`src/rtl/calc_pkg.sv`:
```
// Shared types and helpers for the sequential lab calculator.
package calc_pkg;

   typedef enum logic [2:0] {
      OP_ADD = 3'b000,
      OP_SUB = 3'b001,
      OP_AND = 3'b010,
      OP_OR  = 3'b011,
      OP_XOR = 3'b100,
      OP_MUL = 3'b101,
      OP_SHL = 3'b110,
      OP_INV = 3'b111
   } op_t;

   typedef enum logic [1:0] {
      IDLE = 2'd0,
      EXEC = 2'd1,
      MUL  = 2'd2,
      DONE = 2'd3
   } state_t;

   // Bits of b used as the SHL amount.
   function automatic int unsigned shamt_width(input int unsigned width);
      return (width < 2) ? 1 : $clog2(width);
   endfunction

endpackage

```
`src/rtl/seq_calculator_if.sv`:
```
// Start/done handshake and result bus between the input logic and the calculator.
interface seq_calculator_if
   import calc_pkg::*;
#(
   parameter int unsigned WIDTH = 8
);

   logic             start;
   op_t              op;
   logic [WIDTH-1:0] a;
   logic [WIDTH-1:0] b;
   logic             busy;
   logic             done;
   logic [WIDTH-1:0] result;
   logic             carry;
   logic             zero;
   logic             err;

   modport master (
      output start, op, a, b,
      input  busy, done, result, carry, zero, err
   );

   modport slave (
      input  start, op, a, b,
      output busy, done, result, carry, zero, err
   );

endinterface

```
`src/rtl/calc_mul_iter.sv`:
```
// Iterative shift-add multiplier: one multiplier bit per step, WIDTH steps per product.
module calc_mul_iter #(
   parameter int unsigned WIDTH = 8
) (
   input  logic                 clk,
   input  logic                 reset,
   input  logic                 load,
   input  logic [WIDTH-1:0]     a,
   input  logic [WIDTH-1:0]     b,
   input  logic                 step,
   output logic [2*WIDTH-1:0]   product,
   output logic                 last
);

   localparam int unsigned PW = 2 * WIDTH;
   localparam int unsigned CW = (WIDTH < 2) ? 1 : $clog2(WIDTH);

   logic [PW-1:0]    acc;
   logic [PW-1:0]    mcand;
   logic [WIDTH-1:0] mplier;
   logic [CW-1:0]    cnt;
   logic [PW-1:0]    acc_next;

   // product is the accumulator after the current step, so the caller can
   // capture the final value on the same edge as the last step.
   always_comb begin
      acc_next = acc;
      if (mplier[0]) begin
         acc_next = acc + mcand;
      end
   end

   assign product = acc_next;
   assign last    = (cnt == CW'(WIDTH - 1));

   always_ff @(posedge clk) begin
      if (reset) begin
         acc    <= '0;
         mcand  <= '0;
         mplier <= '0;
         cnt    <= '0;
      end else if (load) begin
         acc    <= '0;
         mcand  <= {{WIDTH{1'b0}}, a};
         mplier <= b;
         cnt    <= '0;
      end else if (step) begin
         acc    <= acc_next;
         mcand  <= mcand << 1;
         mplier <= mplier >> 1;
         cnt    <= cnt + CW'(1);
      end
   end

endmodule

```
`src/rtl/seq_calculator.sv`:
```
// Clocked calculator: single-cycle ALU ops, iterative multiply, start/done handshake.
module seq_calculator
   import calc_pkg::*;
#(
   parameter int unsigned WIDTH = 8
) (
   input  logic            clk,
   input  logic            reset,
   seq_calculator_if.slave bus
);

   localparam int unsigned SW = shamt_width(WIDTH);

   state_t           state;
   logic [WIDTH-1:0] a_q;
   logic [WIDTH-1:0] b_q;
   op_t              op_q;
   logic             busy_q;
   logic             done_q;
   logic [WIDTH-1:0] result_q;
   logic             carry_q;
   logic             zero_q;
   logic             err_q;

   logic [WIDTH-1:0]   alu_res;
   logic               alu_carry;
   logic               alu_err;
   logic [WIDTH:0]     sum;
   logic [WIDTH:0]     diff;
   logic [WIDTH:0]     shl_ext;
   logic [SW-1:0]      shamt;

   logic               mul_load;
   logic               mul_step;
   logic [2*WIDTH-1:0] mul_prod;
   logic               mul_last;

   // Single-cycle ALU on the captured operands.
   always_comb begin
      alu_res   = '0;
      alu_carry = 1'b0;
      alu_err   = 1'b0;
      sum       = {1'b0, a_q} + {1'b0, b_q};
      diff      = {1'b0, a_q} - {1'b0, b_q};
      shamt     = b_q[SW-1:0];
      shl_ext   = {1'b0, a_q} << shamt;
      case (op_q)
         OP_ADD: begin
            alu_res   = sum[WIDTH-1:0];
            alu_carry = sum[WIDTH];
         end
         OP_SUB: begin
            alu_res   = diff[WIDTH-1:0];
            alu_carry = diff[WIDTH];
         end
         OP_AND: alu_res = a_q & b_q;
         OP_OR:  alu_res = a_q | b_q;
         OP_XOR: alu_res = a_q ^ b_q;
         OP_SHL: begin
            alu_res   = shl_ext[WIDTH-1:0];
            alu_carry = (shamt != '0) ? shl_ext[WIDTH] : 1'b0;
         end
         default: alu_err = 1'b1;
      endcase
   end

   assign mul_load = (state == IDLE) && bus.start && (bus.op == OP_MUL);
   assign mul_step = (state == MUL);

   calc_mul_iter #(.WIDTH(WIDTH)) u_mul (
      .clk     (clk),
      .reset   (reset),
      .load    (mul_load),
      .a       (bus.a),
      .b       (bus.b),
      .step    (mul_step),
      .product (mul_prod),
      .last    (mul_last)
   );

   // Control FSM; flags only change on the transition into DONE.
   always_ff @(posedge clk) begin
      if (reset) begin
         state    <= IDLE;
         a_q      <= '0;
         b_q      <= '0;
         op_q     <= OP_ADD;
         busy_q   <= 1'b0;
         done_q   <= 1'b0;
         result_q <= '0;
         carry_q  <= 1'b0;
         zero_q   <= 1'b1;
         err_q    <= 1'b0;
      end else begin
         done_q <= 1'b0;
         case (state)
            IDLE: begin
               if (bus.start) begin
                  a_q    <= bus.a;
                  b_q    <= bus.b;
                  op_q   <= bus.op;
                  busy_q <= 1'b1;
                  state  <= (bus.op == OP_MUL) ? MUL : EXEC;
               end
            end
            EXEC: begin
               result_q <= alu_res;
               carry_q  <= alu_carry;
               zero_q   <= (alu_res == '0);
               err_q    <= alu_err;
               busy_q   <= 1'b0;
               done_q   <= 1'b1;
               state    <= DONE;
            end
            MUL: begin
               if (mul_last) begin
                  result_q <= mul_prod[WIDTH-1:0];
                  carry_q  <= |mul_prod[2*WIDTH-1:WIDTH];
                  zero_q   <= (mul_prod[WIDTH-1:0] == '0);
                  err_q    <= 1'b0;
                  busy_q   <= 1'b0;
                  done_q   <= 1'b1;
                  state    <= DONE;
               end
            end
            DONE:    state <= IDLE;
            default: state <= IDLE;
         endcase
      end
   end

   assign bus.busy   = busy_q;
   assign bus.done   = done_q;
   assign bus.result = result_q;
   assign bus.carry  = carry_q;
   assign bus.zero   = zero_q;
   assign bus.err    = err_q;

endmodule

```
`src/flat_wrapper.sv`:
```
// flat-port wrapper written by rule: the top's interface ports become plain ports
module seq_calculator_flat import calc_pkg::*;
#(
   parameter int unsigned WIDTH = 8
)
  (clk, reset, bus_start, bus_op, bus_a, bus_b, bus_busy, bus_done, bus_result, bus_carry, bus_zero, bus_err);
  seq_calculator_if #(.WIDTH(WIDTH)) bus_i ();
  input  logic clk;
  input  logic reset;
  input wire logic [$bits(bus_i.start)-1:0] bus_start;
  input wire logic [$bits(bus_i.op)-1:0] bus_op;
  input wire logic [$bits(bus_i.a)-1:0] bus_a;
  input wire logic [$bits(bus_i.b)-1:0] bus_b;
  output wire logic [$bits(bus_i.busy)-1:0] bus_busy;
  output wire logic [$bits(bus_i.done)-1:0] bus_done;
  output wire logic [$bits(bus_i.result)-1:0] bus_result;
  output wire logic [$bits(bus_i.carry)-1:0] bus_carry;
  output wire logic [$bits(bus_i.zero)-1:0] bus_zero;
  output wire logic [$bits(bus_i.err)-1:0] bus_err;
  assign bus_i.start = bus_start;
  assign bus_i.op = bus_op;
  assign bus_i.a = bus_a;
  assign bus_i.b = bus_b;
  assign bus_busy = bus_i.busy;
  assign bus_done = bus_i.done;
  assign bus_result = bus_i.result;
  assign bus_carry = bus_i.carry;
  assign bus_zero = bus_i.zero;
  assign bus_err = bus_i.err;
  seq_calculator #(.WIDTH(WIDTH)) u_core (.clk(clk), .reset(reset), .bus(bus_i));
endmodule
```
`config.mk`:
```
export PLATFORM = ihp-sg13g2
export DESIGN_NAME = seq_calculator_flat
export DESIGN_NICKNAME = d
export VERILOG_FILES = /design/src/rtl/calc_pkg.sv /design/src/rtl/seq_calculator_if.sv /design/src/rtl/calc_mul_iter.sv /design/src/rtl/seq_calculator.sv /design/src/flat_wrapper.sv
export SDC_FILE = /design/constraint.sdc
export NUM_CORES = 1
export LEC_CHECK = 0
export BUFFER_PORTS_ARGS = -buffer_cell sg13g2_buf_2
export CAP_MARGIN = 30
export CORE_MARGIN = 30
export CORE_UTILIZATION = 50
export CTS_CLUSTER_DIAMETER = 80
export DETAILED_ROUTE_END_ITERATION = 8
export MAX_ROUTING_LAYER = Metal4
export PLACE_DENSITY = 0.68
export SYNTH_ARGS = -nofsm -noshare
export SYNTH_HDL_FRONTEND = slang
export SYNTH_SLANG_ARGS = --single-unit
```
`constraint.sdc`:
```
create_clock -name clk -period 1.9 [get_ports clk]
set_input_delay 0.19 -clock clk [delete_from_list [all_inputs] [get_ports clk]]
set_output_delay 0.19 -clock clk [all_outputs]
set_load 0.01 [all_outputs]
```
==> results of run 1 <==
[power groups by stage]
stage | registers [W] | clock network (W) | logic [W]
CTS | 0.00234 | 0.00186 | 0.000554
detailed placement | 0.00236 | 0 | 0.000549
global route | 0.00235 | 0.00192 | 0.000646
floorplan | 0.00233 | 0 | 0.000400
global placement | 0.00236 | 0 | 0.000538
finish | 0.00234 | 0.00182 | 0.000588
[through the flow]
step | cells | setup TNS (ns)
2_1_floorplan | 921 | 0
3_3_place_gp | 978 | 0
3_5_place_dp | 978 | -0.102
4_1_cts | 1005 | 0
5_1_grt | 1021 | -0.800
6_report | 1021 | -0.0292
[cell usage after synthesis (15+ instances only)]
library cell and count:
o21ai_1 58, a221oi_1 16, a22oi_1 17, a21oi_1 117
nor2_1 95, nand2_1 157, inv_1 25, dfrbpq_1 77
xnor2_1 36, nor3_1 19, nand3_1 31, buf_1 65
or2_1 15
[cell type report]
class | instances | area (µm²) | area share (%)
Multi-Input combinational cell | 660 | 6270 | 49.0
Sequential cell | 77 | 3790 | 29.6
Timing Repair Buffer | 162 | 1270 | 9.94
Clock buffer | 17 | 749 | 5.86
Tie cell | 77 | 559 | 4.37
Inverter | 25 | 136 | 1.06
Clock inverter | 3 | 16.3 | 0.128
[logic make-up after synthesis]
group	synth area share, %
compound gates	19.5
other cells	0.0671
xor+xnor	6.57
simple gates	29.6
mux	1.34
flops	34.8
buf+inv	8.11
[routing by layer]
layer   vias up  GRT usage, %
Metal3      199          13.1
Metal1     3184             -
Metal4        0         0.124
Metal5        -             -
Metal2     2842          17.5
[worst paths after layout]
path	from	endpoint	slack [ns]	cells past startpoint
setup reg to reg	u_core.u_mul.acc[1]$_SDFFE_PP0P_	u_core.bus.carry$_SDFFE_PP0P_	-0.03	11
hold reg to reg	u_core.bus.result[4]$_SDFFE_PP0P_	u_core.bus.result[4]$_SDFFE_PP0P_	0.30	2
setup / recovery	u_core.u_mul.acc[1]$_SDFFE_PP0P_	u_core.bus.carry$_SDFFE_PP0P_	-0.03	11
hold / removal	reset	u_core.bus.result[5]$_SDFFE_PP0P_	0.04	2
[state kept, by name (all words and copies together) (netlist names)]
signal               flops
u_core.a_q               8
u_core.u_mul.cnt         3
u_core.bus.result        8
u_core.bus.done          1
u_core.b_q               8
u_core.u_mul.mplier      8
u_core.bus.err           1
u_core.bus.zero          1
u_core.op_q              3
u_core.state             2
u_core.u_mul.mcand      16
u_core.bus.carry         1
u_core.u_mul.acc        16
u_core.bus.busy          1
[repair_timing]
item / 4_1_cts / 5_1_grt
hold buffers: 0 / 0
pin swaps: 8 / 40
setup buffers: 7 / 16
endpoints found under the setup margin: 3 / 8
resized for setup: 9 / 24
==> summary.md, run 1 <==
| Metric | Value |
|---|---|
| Status | complete, but fails checks |
| Critical path type | flop to flop |
| Most common cell after layout, fill and taps aside | nand2_1 |
| Max-Cap Viols | 0 |
| Post-synth top flop | dfrbpq_1 |
| CTS sink cnt | 77 |
| RSZ-0062 raised after global routing | true |
| Number of vias per cell | 6.10 |
| Final Hold Vio Count | 0 |
| Nets | 1,042 |
| Initial core utilization | 51.3% |
| Peak supply drop | 0.00898 V |
| Period utilization | 101% |
| Ys Warns | 1 |
| Register area share after synthesis | 34.8% |
| WL final | 24.4 mm |
| Setup Skew | 0.00412 ns |
| Root Driver | buf_8 |
| Relative slew slack | 85.4% |
| Comb pwr share | 12.4% |
| CP max stage delay | 0.22 ns |
| Failing checks | max-fanout violations, negative setup slack |
| Max-fanout violation count | 1 |
| Mapped cell area | 10,800 µm² |
| Vias | 6,225 |
| Synth top area cells | dfrbpq_1, nand2_1, a21oi_1, nor2_1, o21ai_1 |
| Fin crit period | 1.93 ns |
| Synth unique cells | 34 |
| Die footprint | 42,900 µm² |
| Cell Pwr Density | 372 nW/µm² |
| Die height | 207 µm |
| Gpl congestion | 0.637 |
| IO buf count | 34 |
| Cells after Synth | 845 |
| Share of post-route cells with drive strength above 1 | 9.11% |
| Die width | 207 µm |
| Area leader, netlist | dfrbpq_1 |
| Synthesized area per cell | 12.8 µm² |
| Critical Path Source Type | flop |
| Detailed placement HPWL | 19.3 mm |
| Fin util | 60.6% |
| WL Metal3 | 11.6 mm |
| Switch Pwr | 0.000984 W |
| CTS buffer count | 17 |
| Most frequent cells in the layout | nand2_1, buf_1, a21oi_1 |
| Sw frac | 20.7% |
| Count of final setup violators | 2 |
| Maximum buffer depth of the clock tree | 2 |
| #FFs+latches synth | 77 |
| Max Clk Rate | 519 MHz |
| TritonCTS clock tree | built |
| Top cell type's share of synthesized area | 34.8% |
| Hold Path Class | primary input to flop |
| WP data required | 2.07 ns |
| Uppermost layer routed | Metal4 |
| Well tap count | 0 |
| Global-route wire length before repair | 37.9 mm |
| Largest net degree at the start of global routing | 17 |
| Crit path top cell by count | a221oi_1 |
| CP arrival | 2.10 ns |
| Clk Latency, worst-skew pair | 0.30 ns |
| Placed standard-cell area | 11,700 µm² |
| Gr ovfl total | 0 |
| Worst-path cell chain | a22oi_1 -> a221oi_1 -> or3_1 -> a21o_1 -> a221oi_1 -> nor2_2 -> xnor2_1 -> mux2_1 -> nor4_2 -> and4_1 -> a21oi_1 |
| Family with the most delay on the worst path | compound AO/OA/AOI/OAI gates |
| First-pass DRT Iterations | 4 |
| Initial DRC Count | 361 |
| Setup ws final | -0.0279 ns |
| Pwr Total | 0.00476 W |
| Routed Antenna Nets | 0 |
| Ports | 35 |
| DR DRC count | 0 |
| Min Hold Slack | 0.0375 ns |
| Layout fillers | 1,214 |
| Pleak | 566 nW |
| Drt wl/cell | 23.9 µm |
| H-tree levels | 4 |
| CORE AREA | 21,100 µm² |
| Max stage delay cell, worst path | or3_1 |
| Pre-CTS setup slack | -0.0924 ns |
| CP max FO | 5 |
| Row count | 38 |
| Worst-Margin Slew | 0.367 ns |
| Sequential power share | 49.3% |
| Metal4 wire len | 943 µm |
| Layout area overhead | 18.2% |
| CP Buf/Inv Count | 0 |
| Initial antenna violation count | 0 |
| GRT Util Overall | 10.5% |
| Wire length on Metal2 | 11.9 mm |
| Finished Cell Area | 12,800 µm² |
| Clock power share | 38.3% |
| Final slew viol count | 0 |
| Crit end category | flop |
| Number of global-route vias before repair | 6,173 |
| Internal cell power | 0.00377 W |
| # diodes | 0 |
| Clk pin slew, worst setup/hold paths | 0.03 ns |
(Power assumes the default switching activity.)
==> run 2, diff against run 1 <==
--- a/config.mk
+++ b/config.mk
@@ -7,12 +7,14 @@
 export LEC_CHECK = 0
 export BUFFER_PORTS_ARGS = -buffer_cell sg13g2_buf_2
 export CAP_MARGIN = 30
+export CELL_PAD_IN_SITES_DETAIL_PLACEMENT = 1
+export CELL_PAD_IN_SITES_GLOBAL_PLACEMENT = 1
 export CORE_MARGIN = 30
-export CORE_UTILIZATION = 50
+export CORE_UTILIZATION = 44
 export CTS_CLUSTER_DIAMETER = 80
 export DETAILED_ROUTE_END_ITERATION = 8
 export MAX_ROUTING_LAYER = Metal4
-export PLACE_DENSITY = 0.68
+export PLACE_DENSITY = 0.76
 export SYNTH_ARGS = -nofsm -noshare
 export SYNTH_HDL_FRONTEND = slang
 export SYNTH_SLANG_ARGS = --single-unit
==> run 2 against run 1 <==
  * Non-clock buffer count grew 9
  * Sequential share of layout area shrank 0.32 points
  * The flow still finishes with violations (max-fanout violations, negative setup slack)
  * Largest cell class unchanged
  * Flip-flop and latch count is the same
  * Critical path type unchanged
==> summary.md, run 2 (synthesized netlist as in run 1, its figures left out) <==
| Metric | Value |
|---|---|
| Pwr Total | 0.00479 W (+0.78%) |
| Final slew viol count | 0 (unchanged) |
| Final Hold Vio Count | 0 (unchanged) |
| Placed standard-cell area | 11,700 µm² (about the same) |
| Max stage delay cell, worst path | or3_1 |
| Count of final setup violators | 9 (+7) |
| Critical Path Source Type | flop |
| CTS buffer count | 17 (unchanged) |
| Crit end category | flop |
| Critical path type | flop to flop |
| DR DRC count | 0 (unchanged) |
| Peak supply drop | 0.00599 V (-33%) |
| H-tree levels | 4 (unchanged) |
| Number of vias per cell | 6.14 (+0.77%) |
| Nets | 1,051 (+0.86%) |
| Relative slew slack | 88.6% (+3.2 points) |
| Maximum buffer depth of the clock tree | 2 (unchanged) |
| Die footprint | 47,000 µm² (+9.6%) |
| Wire length on Metal2 | 15.8 mm (+33%) |
| TritonCTS clock tree | built |
| Max Clk Rate | 477 MHz (-8.0%) |
| Status | complete, but fails checks |
| Layout fillers | 1,819 (+50%) |
| GRT Util Overall | 10.7% (+0.24 points) |
| Hold_buf cts | 0 (unchanged) |
| Setup ws final | -0.196 ns (-0.168 ns) |
| Initial antenna violation count | 0 (unchanged) |
| Die height | 217 µm (+4.7%) |
| Period utilization | 110% (+8.9 points) |
| Detailed placement HPWL | 21.5 mm (+11%) |
| Most common cell after layout, fill and taps aside | nand2_1 |
| Share of post-route cells with drive strength above 1 | 10.5% (+1.4 points) |
| CP arrival | 2.26 ns (+0.16 ns) |
| WL Metal3 | 10.9 mm (-5.8%) |
| Top Registers | u_core.u_mul.acc (16), u_core.u_mul.mcand (16) |
| Die width | 217 µm (+4.7%) |
| Clk pin slew, worst setup/hold paths | 0.03 ns (about the same) |
| Metal4 wire len | 970 µm (+2.9%) |
| Ports | 35 (unchanged) |
| Pleak | 650 nW (+15%) |
| Gr ovfl total | 0 (unchanged) |
| Initial DRC Count | 445 (+23%) |
| RSZ-0062 raised after global routing | true |
| Max-Cap Viols | 0 (unchanged) |
| Hold Path Class | primary input to flop |
| Setup Skew | 0.0116 ns (+0.00752 ns) |
| Cell Pwr Density | 370 nW/µm² (-0.32%) |
| Most frequent cells in the layout | nand2_1, buf_1, a21oi_1 |
| IO buf count | 34 (unchanged) |
| Vias | 6,328 (+1.7%) |
| Root Driver | buf_8 |
| Row count | 41 (+7.9%) |
| Clk Latency, worst-skew pair | 0.30 ns (about the same) |
| Worst-path cell chain | a22oi_1 -> a221oi_1 -> or3_1 -> buf_2 -> a221oi_1 -> buf_2 -> nand3_1 -> a21oi_1 -> mux2_1 -> xnor2_1 -> a21oi_2 -> and4_1 -> a21oi_2 |
| Fin crit period | 2.10 ns (+0.168 ns) |
| WL final | 27.7 mm (+13%) |
| Max-fanout violation count | 1 (unchanged) |
| First-pass DRT Iterations | 4 (unchanged) |
| Well tap count | 0 (unchanged) |
| CP max FO | 3 (-2) |
| Drt wl/cell | 26.9 µm (+12%) |
| CP max stage delay | 0.23 ns (about the same) |
| Gpl congestion | 0.613 (-3.7%) |
| Initial core utilization | 44.6% (-6.7 points) |
| # diodes | 0 (unchanged) |
| Setup TNS | -0.846 ns (-0.817 ns) |
| CTS sink cnt | 77 (unchanged) |
| Layout area overhead | 19.5% |
| Number of global-route vias before repair | 6,496 (+5.2%) |
| Routed Antenna Nets | 0 (unchanged) |
| Global-route wire length before repair | 43.4 mm (+14%) |
| WP data required | 2.06 ns (about the same) |
| Failing checks | max-fanout violations, negative setup slack |
| Worst-Margin Slew | 0.286 ns (-0.0813 ns) |
| Largest net degree at the start of global routing | 17 (unchanged) |
| Finished Cell Area | 12,900 µm² (+1.1%) |
| CORE AREA | 24,300 µm² (+15%) |
==> run 2: area by class of cell <==
class,count,area [µm²],share of cell area (%)
multi-input combinational,660,6290,48.6
sequential,77,3790,29.3
timing repair buffer,171,1400,10.8
clock buffer,17,749,5.79
tie,77,559,4.32
inverter,25,138,1.07
clock inverter,3,16.3,0.126
==> run 2: path summary, 6_finish.rpt <==
| check | start | to | slack [ns] | cells past startpoint |
|---|---|---|---|---|
| worst max-delay path | u_core.u_mul.acc[0]$_SDFFE_PP0P_ | u_core.bus.carry$_SDFFE_PP0P_ | -0.20 | 13 |
| worst min-delay path | bus_op[1] | u_core.op_q[1]$_SDFFE_PP0P_ | 0.08 | 3 |
| worst max register to register | u_core.u_mul.acc[0]$_SDFFE_PP0P_ | u_core.bus.carry$_SDFFE_PP0P_ | -0.20 | 13 |
| worst min register to register | u_core.bus.result[5]$_SDFFE_PP0P_ | u_core.bus.result[5]$_SDFFE_PP0P_ | 0.30 | 2 |
==> run 2: per-layer routing <==
metal,global-route usage [%],share of wire (%),vias up
Metal1,-,-,3214
Metal2,21.2,57,2947
Metal3,10.8,39,167
Metal4,0.0549,3.5,0
Metal5,-,0,-
==> run 2: through the flow <==
stage / hold slack, ns / utilization [%] / instances / worst slack [ns]
2_1_floorplan: 0.282 / - / 921 / 0.0781
3_3_place_gp: 0.289 / 48.3 / 980 / -0.0658
3_5_place_dp: 0.291 / 48.3 / 980 / -0.208
4_1_cts: 0.0662 / 52.6 / 1025 / -0.150
5_1_grt: 0.0657 / 53.3 / 1030 / -0.318
6_report: 0.0825 / 53.3 / 1030 / -0.196
==> run 2: power by group <==
group | switching [W] | total (W) | internal, W
logic | 0.000391 | 0.000618 | 0.000227
registers | 0.0000563 | 0.00235 | 0.00229
clock network | 0.000563 | 0.00183 | 0.00126
total | 0.00101 | 0.00479 | 0.00378
==> run 2: what timing repair did <==
action                                  4_1_cts  5_1_grt
pin swaps                                    30       38
hold endpoints to repair                      0        0
setup buffers                                25       12
endpoints found under the setup margin        8       15
gates resized for setup                      18       31
==> run 2: worst max-delay path, delay by kind of cell, from the launching register on <==
kind	cells	cell delay, ns
AO/OA/AOI/OAI	6	0.69
flip-flops	1	0.18
XOR/XNOR	1	0.13
multiplexers	1	0.20
AND/OR/NAND/NOR	3	0.51
buffers and inverters	2	0.25
==> run 3, diff against run 2 <==
--- a/config.mk
+++ b/config.mk
@@ -18,3 +18,4 @@
 export SYNTH_ARGS = -nofsm -noshare
 export SYNTH_HDL_FRONTEND = slang
 export SYNTH_SLANG_ARGS = --single-unit
+export TNS_END_PERCENT = 20
==> run 3 against run 2 <==
  * The flow still finishes with violations (max-fanout violations, negative setup slack)
  * Routed wire length fell by 0.78%
  * Via count is 0.85% lower
  * Global-route usage is 0.18 points lower
  * Critical endpoint unchanged
  * Largest power group unchanged
  * Clock power about the same
  * Cell count down 0.97%
  * Critical path depth is the same
  * Cell area decreased by 1.4%
==> summary.md, run 3 (synthesized netlist as in run 1, its figures left out) <==
| Metric | Value |
|---|---|
| H-tree levels | 4 (unchanged) |
| Endpoint, Worst Hold | u_core.op_q[1]$_SDFFE_PP0P_ |
| CP arrival | 2.26 ns (about the same) |
| Hold depth | 3 (unchanged) |
| Placed standard-cell area | 11,700 µm² (unchanged) |
| Comb pwr share | 12.5% (-0.4 points) |
| # diodes | 0 (unchanged) |
| Number of global-route vias before repair | 6,387 (-1.7%) |
| Worst-Margin Slew | 0.289 ns (+0.00338 ns) |
| Most common cell after layout, fill and taps aside | nand2_1 |
| RR Startpoint | u_core.u_mul.acc[0]$_SDFFE_PP0P_ |
| Cell Pwr Density | 374 nW/µm² (+1.0%) |
| CTS buffer count | 17 (unchanged) |
| Die footprint | 47,000 µm² (unchanged) |
| Largest net degree at the start of global routing | 17 (unchanged) |
| Ports | 35 (unchanged) |
| WP data required | 2.06 ns (about the same) |
| CP max FO | 3 (unchanged) |
| Fin crit period | 2.10 ns (+0.00179 ns) |
| Hold Path Class | primary input to flop |
| Layout area overhead | 17.9% |
| Finished Cell Area | 12,800 µm² (-1.4%) |
| Peak supply drop | 0.00707 V (+18%) |
| Global-route wire length before repair | 42.6 mm (-1.8%) |
| Fin util | 52.6% (-0.73 points) |
| Drt wl/cell | 26.9 µm (+0.19%) |
| First-pass DRT Iterations | 5 (+1) |
| Root Driver | buf_8 |
| Count of final setup violators | 6 (-3) |
| Routed Antenna Nets | 0 (unchanged) |
| Status | complete, but fails checks |
| Period utilization | 110% (about the same) |
| Clk pin slew, worst setup/hold paths | 0.03 ns (about the same) |
| Pleak | 659 nW (+1.3%) |
| Most frequent cells in the layout | nand2_1, a21oi_1, buf_1 |
| Nets | 1,041 (-0.95%) |
| Die height | 217 µm (unchanged) |
| Failing checks | max-fanout violations, negative setup slack |
| Final Hold Vio Count | 0 (unchanged) |
| Final slew viol count | 0 (unchanged) |
| Gr ovfl total | 0 (unchanged) |
| DR DRC count | 0 (unchanged) |
| CORE AREA | 24,300 µm² (unchanged) |
| Top Registers | u_core.u_mul.acc (16), u_core.u_mul.mcand (16) |
| Maximum buffer depth of the clock tree | 2 (unchanged) |
| IO buf count | 34 (unchanged) |
| CTS sink cnt | 77 (unchanged) |
| Cells on worst reg2reg path | 13 (unchanged) |
| Switch Pwr | 0.00100 W (-0.69%) |
| TritonCTS clock tree | built |
| Share of post-route cells with drive strength above 1 | 9.12% (-1.4 points) |
| Max-Cap Viols | 0 (unchanged) |
| Die width | 217 µm (unchanged) |
| Sequential power share | 49.2% (+0.2 points) |
| RSZ-0062 raised after global routing | true |
| Well tap count | 0 (unchanged) |
| GRT Util Overall | 10.5% (-0.18 points) |
| Critical path type | flop to flop |
| Detailed placement HPWL | 21.5 mm (unchanged) |
| Row count | 41 (unchanged) |
| Setup ws final | -0.198 ns (-0.00180 ns) |
| R2r setup slk | -0.20 ns (about the same) |
| Setup Skew | 0.00441 ns (-0.00722 ns) |
| Relative slew slack | 88.5% (-0.13 points) |
| Number of vias per cell | 6.15 (+0.12%) |
| WL final | 27.5 mm (-0.78%) |
| Clock power share | 38.3% (+0.2 points) |
| Clk Latency, worst-skew pair | 0.30 ns (about the same) |
| Initial antenna violation count | 0 (unchanged) |
| Sw frac | 21.0% (-0.067 points) |
| Max Clk Rate | 477 MHz (about the same) |
| Vias | 6,274 (-0.85%) |
| Gpl congestion | 0.613 (unchanged) |
| Initial DRC Count | 410 (-7.9%) |
| Initial core utilization | 44.6% (unchanged) |
| Internal cell power | 0.00377 W (-0.29%) |
| Crit end category | flop |
| Critical Path Source Type | flop |
| FF-to-FF End | u_core.bus.carry$_SDFFE_PP0P_ |
| Hold_buf cts | 0 (unchanged) |
| Max-fanout violation count | 1 (unchanged) |
| Hold path startpoint | bus_op[1] |
run 3: cell types whose count changed in the layout (fill, tap and decap cells not counted), sizes merged:
cell	change
buf	-10
run 3: timing repair:
action	in CTS	in global routing
gates cloned	0	0
pin swaps	8	28
setup endpoints to repair	8	11
gates resized for setup	9	22
setup buffers	9	11
run 3: worst max path at each step:
stage	endpoint	start	slack (ns)
after floorplan	u_core.bus.carry$_SDFFE_PP0P_	u_core.u_mul.mcand[0]$_SDFFE_PP0P_	0.08
after global placement	u_core.bus.zero$_SDFFE_PP1P_	u_core.b_q[1]$_SDFFE_PP0P_	-0.07
after detailed placement	u_core.bus.carry$_SDFFE_PP0P_	u_core.u_mul.acc[1]$_SDFFE_PP0P_	-0.21
after CTS	u_core.bus.carry$_SDFFE_PP0P_	u_core.u_mul.mcand[0]$_SDFFE_PP0P_	-0.16
after global routing	u_core.u_mul.acc[15]$_SDFFE_PP0P_	u_core.u_mul.acc[1]$_SDFFE_PP0P_	-0.29
final	u_core.bus.carry$_SDFFE_PP0P_	u_core.u_mul.acc[0]$_SDFFE_PP0P_	-0.20
run 3: metrics by stage:
step	total power, W	TNS [ns]	instances	hold WS, ns	setup WS (ns)
2_1_floorplan	0.00273	0	921	0.282	0.0781
3_3_place_gp	0.00290	-0.0658	980	0.289	-0.0658
3_5_place_dp	0.00292	-0.747	980	0.291	-0.208
4_1_cts	0.00477	-0.617	1009	0.0662	-0.155
5_1_grt	0.00494	-1.63	1020	0.0675	-0.291
6_report	0.00477	-0.603	1020	0.0822	-0.198
run 3: cell type report:
type	instances	area (µm²)
timing repair buffer	161	1260
fill	1828	11500
tie	77	559
clock inverter	3	16.3
clock buffer	17	749
inverter	25	136
multi-input combinational	660	6250
sequential	77	3790
run 3: worst max-delay path, cell delays in order (launching register included):
cell      delay, ns
dfrbpq_2       0.18
a22oi_1        0.17
a221oi_1       0.10
or3_1          0.23
buf_2          0.12
a221oi_1       0.16
buf_2          0.13
nand3_1        0.10
a21oi_1        0.10
mux2_1         0.20
xnor2_1        0.13
a21oi_2        0.08
and4_1         0.18
a21oi_2        0.07
run 3: power groups by stage:
stage	clock (W)	sequential [W]	combinational (W)
after floorplan	0	0.00233	0.000400
after global placement	0	0.00236	0.000540
after detailed placement	0	0.00236	0.000559
after CTS	0.00185	0.00235	0.000572
after global routing	0.00192	0.00235	0.000664
final	0.00183	0.00235	0.000595
run 3: per-layer routing:
| layer | wire length [µm] | up-vias | global-route usage [%] |
|---|---|---|---|
| Metal5 | 0 | - | - |
| Metal4 | 955 | 0 | 0.137 |
| Metal1 | - | 3192 | - |
| Metal3 | 10800 | 162 | 10.7 |
| Metal2 | 15700 | 2920 | 20.7 |
